--- src/rtl/seq_pattern_detector.sv ---
// seq_pattern_detector: non-overlapping 1000/0001 serial detector with sample counter.
// Define DET_COUNT_EN to build the saturating per-pattern detection counters.
module seq_pattern_detector #(
    parameter int COUNTER_WIDTH = 8,
    parameter int DET_CNT_WIDTH = 8
) (
    input  logic                     clk,
    input  logic                     reset,
    input  logic                     seq_input,
    input  logic                     seq_valid,
    input  logic                     clear,
    output logic                     detect,
    output logic                     pattern_id,
    output logic [COUNTER_WIDTH-1:0] bit_count,
    output logic [DET_CNT_WIDTH-1:0] det_count_1000,
    output logic [DET_CNT_WIDTH-1:0] det_count_0001,
    output logic [2:0]               fsm_state
);
    typedef enum logic [2:0] {
        IDLE = 3'd0, S1 = 3'd1, S10 = 3'd2, S100 = 3'd3,
        S0 = 3'd4, S00 = 3'd5, S000 = 3'd6, S_BAD = 3'd7
    } state_t;

    state_t                   state_q, state_d;
    logic                     detect_q, detect_d;
    logic                     pattern_id_q, pattern_id_d;
    logic [COUNTER_WIDTH-1:0] bit_count_q, bit_count_d;

    always_comb begin
        state_d      = state_q;
        detect_d     = 1'b0;
        pattern_id_d = pattern_id_q;
        bit_count_d  = clear ? '0 : bit_count_q + COUNTER_WIDTH'(seq_valid);
        if (clear || state_q == S_BAD)
            state_d = IDLE;
        else if (seq_valid) begin
            case (state_q)
                IDLE:    state_d = seq_input ? S1 : S0;
                S1:      state_d = seq_input ? S1 : S10;
                S10:     state_d = seq_input ? S1 : S100;
                S100: begin
                    state_d      = seq_input ? S1 : IDLE;
                    detect_d     = ~seq_input;
                    pattern_id_d = seq_input ? pattern_id_q : 1'b0;
                end
                S0:      state_d = seq_input ? S1 : S00;
                S00:     state_d = seq_input ? S1 : S000;
                S000: begin
                    state_d      = seq_input ? IDLE : S000;
                    detect_d     = seq_input;
                    pattern_id_d = seq_input ? 1'b1 : pattern_id_q;
                end
                default: state_d = IDLE;
            endcase
        end
    end

    always_ff @(posedge clk or posedge reset) begin
        if (reset) begin
            state_q      <= IDLE;
            detect_q     <= 1'b0;
            pattern_id_q <= 1'b0;
            bit_count_q  <= '0;
        end else begin
            state_q      <= state_d;
            detect_q     <= detect_d;
            pattern_id_q <= pattern_id_d;
            bit_count_q  <= bit_count_d;
        end
    end

`ifdef DET_COUNT_EN
    logic [DET_CNT_WIDTH-1:0] cnt_1000_q, cnt_1000_d, cnt_0001_q, cnt_0001_d;

    always_comb begin
        cnt_1000_d = clear ? '0 :
                     (detect_d && !pattern_id_d && cnt_1000_q != '1) ? cnt_1000_q + DET_CNT_WIDTH'(1) : cnt_1000_q;
        cnt_0001_d = clear ? '0 :
                     (detect_d && pattern_id_d && cnt_0001_q != '1) ? cnt_0001_q + DET_CNT_WIDTH'(1) : cnt_0001_q;
    end

    always_ff @(posedge clk or posedge reset) begin
        if (reset) begin
            cnt_1000_q <= '0;
            cnt_0001_q <= '0;
        end else begin
            cnt_1000_q <= cnt_1000_d;
            cnt_0001_q <= cnt_0001_d;
        end
    end

    assign det_count_1000 = cnt_1000_q;
    assign det_count_0001 = cnt_0001_q;
`else
    assign det_count_1000 = '0;
    assign det_count_0001 = '0;
`endif

    assign detect     = detect_q;
    assign pattern_id = pattern_id_q;
    assign bit_count  = bit_count_q;
    assign fsm_state  = state_q;
endmodule

--- config.mk ---
export PLATFORM = ihp-sg13g2
export DESIGN_NAME = seq_pattern_detector
export DESIGN_NICKNAME = d
export VERILOG_FILES = /design/src/rtl/seq_pattern_detector.sv
export SDC_FILE = /design/constraint.sdc
export NUM_CORES = 1
export LEC_CHECK = 0
export BUFFER_PORTS_ARGS = -buffer_cell sg13g2_buf_2
export CORE_AREA = 20 20 83 86
export CTS_BUF_LIST = sg13g2_buf_4
export CTS_CLUSTER_SIZE = 5
export DETAILED_ROUTE_END_ITERATION = 12
export DIE_AREA = 0 0 103 106
export SYNTH_ARGS = -nofsm -noshare
export SYNTH_HDL_FRONTEND = slang
export SYNTH_SLANG_ARGS = --single-unit
--- constraint.sdc ---
create_clock -name clk -period 0.84 [get_ports clk]
set_input_delay 0.126 -clock clk [delete_from_list [all_inputs] [get_ports clk]]
set_output_delay 0.126 -clock clk [all_outputs]
set_load 0.03 [all_outputs]
# Word level (Yosys, flattened, before mapping)
# Index checks and enable logic that the tools add are counted.
# Widths: inputs -> output; s select.
[op_classes] bitwise_logic=2 n_mux=17 eq_ne=9 n_reduce_logical=5 addsub=1
[op_table] operator="$pmux 3 s7" count=1
[op_table] operator="$mux 3" count=6
[op_table] operator="$eq 3x3->1 const B" count=4
[op_table] operator="$add 8x1->8" count=1
[op_table] operator="$mux 8" count=1
[op_table] operator="$eq 3x2->1 const B" count=2
[op_table] operator="$mux 1" count=5
[op_table] operator="$reduce_and 5->1" count=1
[op_table] operator="$mux 2" count=2
[op_table] operator="$ne 2x2->1 const B" count=2
[op_table] operator="$pmux 1 s2" count=2
[op_table] operator="$reduce_bool 2->1" count=2
[op_table] operator="$eq 3x1->1 const B" count=1
[op_table] operator="$logic_not 3->1" count=1
[op_table] operator="$not 1->1" count=2
[op_table] operator="$logic_or 1x1->1" count=1
[totals] elab_cells=38 input_bits=5 reg_bits=13

# Longest topological paths before layout
# Gate-level depths: netlist of the first run.
[depth] ltp_word=4 ltp_mapped=4 ltp_nobuf=3

# Worst setup path after synthesis of the first run
# No wires, ideal clock.
[synth_path] kind="flip-flop to flip-flop" from="reg bit_count_q[0] (netlist: bit_count[0])" to="reg bit_count_q[7] (netlist: bit_count[7])" arrival_time_ns=0.736 setup_ns=0.126 stages_incl_launch_ff=5 path_slack_ns=-0.022 required_ns=0.714 synth_period_minus_slack_ns=0.862 cell_sequence="dfrbpq_1 -> nand4_1 -> buf_4 -> or3_1 -> a21oi_1"
[synth_between] elab_chain_len=2
[synth_lines] element="from (decl)" line_no="27" text="logic [COUNTER_WIDTH-1:0] bit_count_q, bit_count_d;"
[synth_lines] element="from (signal assigned)" line_no="68" text="bit_count_q <= bit_count_d;"
[synth_lines] element="$add 8x1->8" line_no="33" text="bit_count_d = clear ? '0 : bit_count_q + COUNTER_WIDTH'(seq_valid);"
[synth_lines] element="$mux 8" line_no="33"
[synth_lines] element="named net bit_count_d[7]" line_no="27"
# The timed path passes the listed nets, and every way through them passes these cells.
# A chain may end at the register's enable or synchronous reset.

# Worst setup path in the final report of the first run
[layout_path] from="reg bit_count_q[2] (netlist: bit_count[2])" to="reg bit_count_q[4] (netlist: bit_count[4])"
# The elaborated chain is that of the path after synthesis.

==> flow_summary.yaml, run 1 <==
cells_and_area:
  drive_above_1_share: 0.2435
  area_delta_synth_final_pct: 21.40
  fin_util: 0.4173
  finalNetCount: 121
  antenna_cells: 0
global_routing:
  track_usage: 0.03420
  grt_pass1_vias: 597
  grt_max_degree: 9
  antenna_found_initial: 0
  globalRoute.totalOverflow: 0
  grt_first_pass_wirelength_mm: 3.924
critical_path:
  cp.required_ns: 0.89
  cpPeakStageDelay_ns: 0.19
  crit_slowest_cell: "dfrbpq_2"
  cp_max_fo: 8
  endpoint_kind: "flop"
  critical_path_arrival_ns: 0.88
  cp-start-kind: "flop"
  criticalPathCategory: "reg -> reg"
  worstPathCellList: "nand4_1 -> buf_2 -> buf_1 -> o21ai_1 -> a21oi_1"
timing:
  drv_fanout: 0
  whs_ns: 0.09709
  period_minus_slack_ns: 0.8288
  worstMarginPinSlew_ns: 0.1628
  setup_viol: 0
  fin_crit_sh: 0.9867
  rsz0062_at_grt: "true"
  fmax_mhz: 1207
  final_max_slew_viol_count: 0
  relSlewSlack: 0.9351
  clock_skew_ns: 0.001675
  hold_violations: 0
clocking:
  cts_inserted_buffers: 3
  tritoncts: "built"
  cts_hold_buf: 0
  cts.root.buffer_cell: "buf_4"
  path_clk_slew_ns: 0.05
  h-tree-depth: 1
  cts_sinks: 13
  clock_latency_ns: 0.17
  cts.path.max_buffers: 2
pwr:
  power_density_mw_per_mm2: 817.6
  p_leak_nw: 144.3
  peakVddDrop_uv: 4995
die:
  core-area_mm2: 0.003774
  fp.dieH_um: 106
  ios: 34
  start_util: 0.3438
  die_w_um: 103
  rows: 16
  nWellTaps: 0
  dieArea_mm2: 0.01092
route:
  routed_wl_mm: 2.535
  drc_errors: 0
  routedWlPerCell_um: 22.04
  drtAntennaViolNets: 0
  drtIter0Drc: 27
  first_pass_iters: 4
  viasPerCell: 5.235
  num_vias: 602
worst_hold_path:
  hp-class: "in -> reg"
flow_run:
  max_cap_violations: 0
yosys:
  synth.avg_cell_area_um2: 15.26
  syn_area_mm2: 0.001297
  synth.distinct_cells: 21
  synth_top_cell_area_share: 0.4909
  synth_common_cells: "17 x buf_1, 13 x dfrbpq_1, 9 x a21oi_1"
  postSynthCellCount: 85
  seq_area_frac_synth: 0.4909
  yosys_warnings: 1
  yosys-top-cells-area: "dfrbpq_1 49%, buf_1 9.5%, a21oi_1 6.3%"
  synth_area_leader_cell: "dfrbpq_1"
  yosysMostFrequentCell: "buf_1"
  yosys_most_used_dff: "dfrbpq_1"
  synth_seq_cells: 13
placement:
  gp_congestion: 0.5366
  port_buffers: 17
  dpl.hpwl_mm: 2.026
outcome:
  status: "complete, no violations"
[metal layers]
layer,global-route usage,part of all wire,wire length (um),vias up
Metal1,-,-,-,324
Metal2,0.08828,0.53,1348,268
Metal3,0.05365,0.46,1160,10
Metal4,0,0.0099,25,0
Metal5,0,0,0,-
[through the flow]
| stage | worst slack, ns | instances | TNS, ns | power (mW) | cell area, um^2 |
|---|---|---|---|---|---|
| after floorplan | 0.04715 | 100 | 0 | 1.001 | 1412 |
| after global placement | 0.06495 | 108 | 0 | 1.029 | 1497 |
| after detailed placement | 0.03505 | 108 | 0 | 1.031 | 1497 |
| after CTS | 0.01319 | 112 | 0 | 1.292 | 1546 |
| after global routing | -0.05744 | 115 | -0.1964 | 1.331 | 1575 |
| final | 0.01116 | 115 | 0 | 1.288 | 1575 |
[final cells by class]
cell class,count,area (um^2)
inverter,2,10.89
timing repair buffer,30,254.0
multi-input combinational,50,500.8
clock buffer,3,43.55
tie,16,116.1
fill,234,2199
clock inverter,1,5.443
sequential,13,644.1
[critical path, delay by kind of cell, from the launching register on]
| kind | cells | cell delay [ns] |
|---|---|---|
| buffers and inverters | 2 | 0.23 |
| flip-flops | 1 | 0.19 |
| AO/OA/AOI/OAI | 2 | 0.15 |
| AND/OR/NAND/NOR | 1 | 0.14 |
[cell usage in the layout (no fill, tap or decap), types with 4 or more instances in the layout]
cell type  Yosys  layout
buf_2          1      20
tielo          1      16
buf_1         17      10
dfrbpq_1      13       9
a21oi_1        9       8
o21ai_1        8       8
nor2_1         5       5
or3_1          5       5
nor2b_1        4       4
dfrbpq_2       0       4
[path summary, 6_finish.rpt]
kind	cells past startpoint	slack (ns)	start	to
worst max register to register	5	0.01	bit_count[2]	bit_count[4]
worst min-delay path	2	0.1	clear	fsm_state[1]
min in group asynchronous	2	0.20	reset	fsm_state[1]
worst min register to register	2	0.32	pattern_id	pattern_id
max in group asynchronous	3	0.44	reset	bit_count[5]
worst max-delay path	5	0.01	bit_count[2]	bit_count[4]
[state kept, by name, indices dropped and copies added (netlist names)]
name / count
bit_count: 8
fsm_state: 3
detect: 1
pattern_id: 1
[logic make-up after synthesis]
group / Yosys count / synth area share
and+or+nand+nor: 28 / 0.2070
buffers and inverters: 21 / 0.1217
AOI/OAI and AO/OA: 18 / 0.1301
DFF: 13 / 0.4909
xor gates and xnor gates: 4 / 0.04476
other: 1 / 0.005594
[where the power goes]
part,switching [mW],internal [mW],total [mW]
Combinational,0.109,0.0475,0.157
Clock,0.127,0.135,0.262
Sequential,0.0132,0.855,0.868
[what timing repair did]
action	4_1_cts	5_1_grt
gates resized for setup	0	2
setup endpoints to repair	0	5
setup buffers	0	3
Note: power is estimated with default switching activity, not from simulation.
==> inputs of run 2 (changes only) <==
--- a/config.mk
+++ b/config.mk
@@ -6,11 +6,14 @@
 export NUM_CORES = 1
 export LEC_CHECK = 0
 export BUFFER_PORTS_ARGS = -buffer_cell sg13g2_buf_2
-export CORE_AREA = 20 20 83 86
+export CELL_PAD_IN_SITES_DETAIL_PLACEMENT = 1
+export CELL_PAD_IN_SITES_GLOBAL_PLACEMENT = 2
+export CORE_MARGIN = 20
+export CORE_UTILIZATION = 30
 export CTS_BUF_LIST = sg13g2_buf_4
 export CTS_CLUSTER_SIZE = 5
 export DETAILED_ROUTE_END_ITERATION = 12
-export DIE_AREA = 0 0 103 106
+export PLACE_DENSITY = 0.83
 export SYNTH_ARGS = -nofsm -noshare
 export SYNTH_HDL_FRONTEND = slang
 export SYNTH_SLANG_ARGS = --single-unit
==> run 2 against run 1 <==
Clock-buffer cell count did not move. Clock skew rose by 0.0021 ns. Global-route usage rose by 0.30 points. Register-to-register slack improved by 0.04 ns. First-iteration DRC count fell by 7.4%. Critical path type unchanged. Largest cell class unchanged.
==> flow_summary.yaml, run 2 (same netlist as run 1, synthesis figures left out) <==
outcome:
  status: "complete, no violations"
route:
  drc_errors: 0
  routedWlPerCell_um: 24.19
  first_pass_iters: 3
  num_vias: 551
  routed_wl_mm: 2.733
  drtAntennaViolNets: 0
  drtIter0Drc: 25
  viasPerCell: 4.876
placement:
  pre_cts_ws_ns: 0.05297
  dpl.hpwl_mm: 2.230
  gp_congestion: 0.5422
  place_inst: 109
  port_buffers: 17
critical_path:
  cp-start-kind: "flop"
  crit_start: "bit_count[1]"
  cp_max_fo: 8
  critical_path_arrival_ns: 0.84
  cp.required_ns: 0.89
  r2r_start: "bit_count[1]"
  endpoint_kind: "flop"
  criticalPathCategory: "reg -> reg"
  reg2reg_depth: 5
timing:
  final_max_slew_viol_count: 0
  hold_violations: 0
  fmax_mhz: 1265
  worst_slack_ns: 0.04950
  clock_skew_ns: 0.003789
  setup_viol: 0
  relSlewSlack: 0.9323
  period_minus_slack_ns: 0.7905
  whs_ns: 0.1192
  fin_crit_sh: 0.9411
  rsz0062_at_grt: "true"
  drv_fanout: 0
  tns_ns: 0
  worstMarginPinSlew_ns: 0.1697
die:
  start_util: 0.3286
  dieArea_mm2: 0.01119
  ios: 34
  core-area_mm2: 0.003948
  fp.dieH_um: 105.8
  rows: 16
  die_w_um: 105.8
  nWellTaps: 0
worst_hold_path:
  holdPathStages: 2
  hp-class: "in -> reg"
  min_from: "clear"
cells_and_area:
  largest_reg_flops: 8
  seq_area_um2: 644.1
  final_cell_mix: "19 x buf_2, 16 x tielo, 9 x a21oi_1, 9 x dfrbpq_1"
  fin_cells: 113
  drive_above_1_share: 0.2389
  fillers: 294
  layout_commonest_cell: "buf_2"
  finalNetCount: 119
  area_delta_synth_final_pct: 20.28
  multi_input_area_um2: 495.3
  antenna_cells: 0
clocking:
  clock_latency_ns: 0.17
  cts.path.max_buffers: 2
  cts_inserted_buffers: 3
  cts_hold_buf: 0
  tritoncts: "built"
  cts_sinks: 13
  cts.root.buffer_cell: "buf_4"
  path_clk_slew_ns: 0.05
  h-tree-depth: 1
pwr:
  peakVddDrop_uv: 2676
  power_density_mw_per_mm2: 822.6
  p_leak_nw: 144.1
global_routing:
  globalRoute.totalOverflow: 0
  antenna_found_initial: 0
  grt_pass1_vias: 652
  grt_max_degree: 9
  grt_first_pass_wirelength_mm: 4.298
  track_usage: 0.03718
flow_run:
  max_cap_violations: 0
## run 2: power by group
group,switching [mW],internal [mW]
registers,0.0143,0.855
clock network,0.122,0.135
logic,0.110,0.0471
## run 2: layer usage
metal	wire length [um]	global-route usage
Metal5	0	0
Metal4	0	0
Metal3	1230	0.05917
Metal2	1503	0.09401
## run 2: cell type report
type / count / area share
sequential: 13 / 0.4128
multi-input combinational: 50 / 0.3174
timing repair buffer: 28 / 0.1570
tie: 16 / 0.07442
clock buffer: 3 / 0.02791
inverter: 2 / 0.006977
clock inverter: 1 / 0.003488
## run 2: worst max-delay path, stage by stage, from the launching register on
cell and delay (ns):
dfrbpq_2 0.19, nand4_1 0.11, buf_4 0.11, buf_1 0.09, o21ai_1 0.10, a21oi_1 0.07
## run 2: path summary, 6_finish.rpt
| check | to | slack [ns] |
|---|---|---|
| setup / recovery | bit_count[5] | 0.05 |
| hold / removal | bit_count[6] | 0.12 |
| setup reg to reg | bit_count[5] | 0.05 |
| hold reg to reg | bit_count[7] | 0.32 |
| max in group asynchronous | bit_count[2] | 0.46 |
| min in group asynchronous | bit_count[4] | 0.30 |
## run 2: stage by stage
stage                     power, mW    util  cell area [um^2]
after floorplan               1.001       -              1412
after global placement        1.032  0.3824              1510
after detailed placement      1.036  0.3824              1510
after CTS                     1.294  0.3948              1559
after global routing          1.333  0.3952              1560
final                         1.284  0.3952              1560
## run 2: what timing repair did
action | in CTS | in global routing
resized for setup | 0 | 1
setup buffers | 0 | 1
endpoints found under the setup margin | 0 | 5
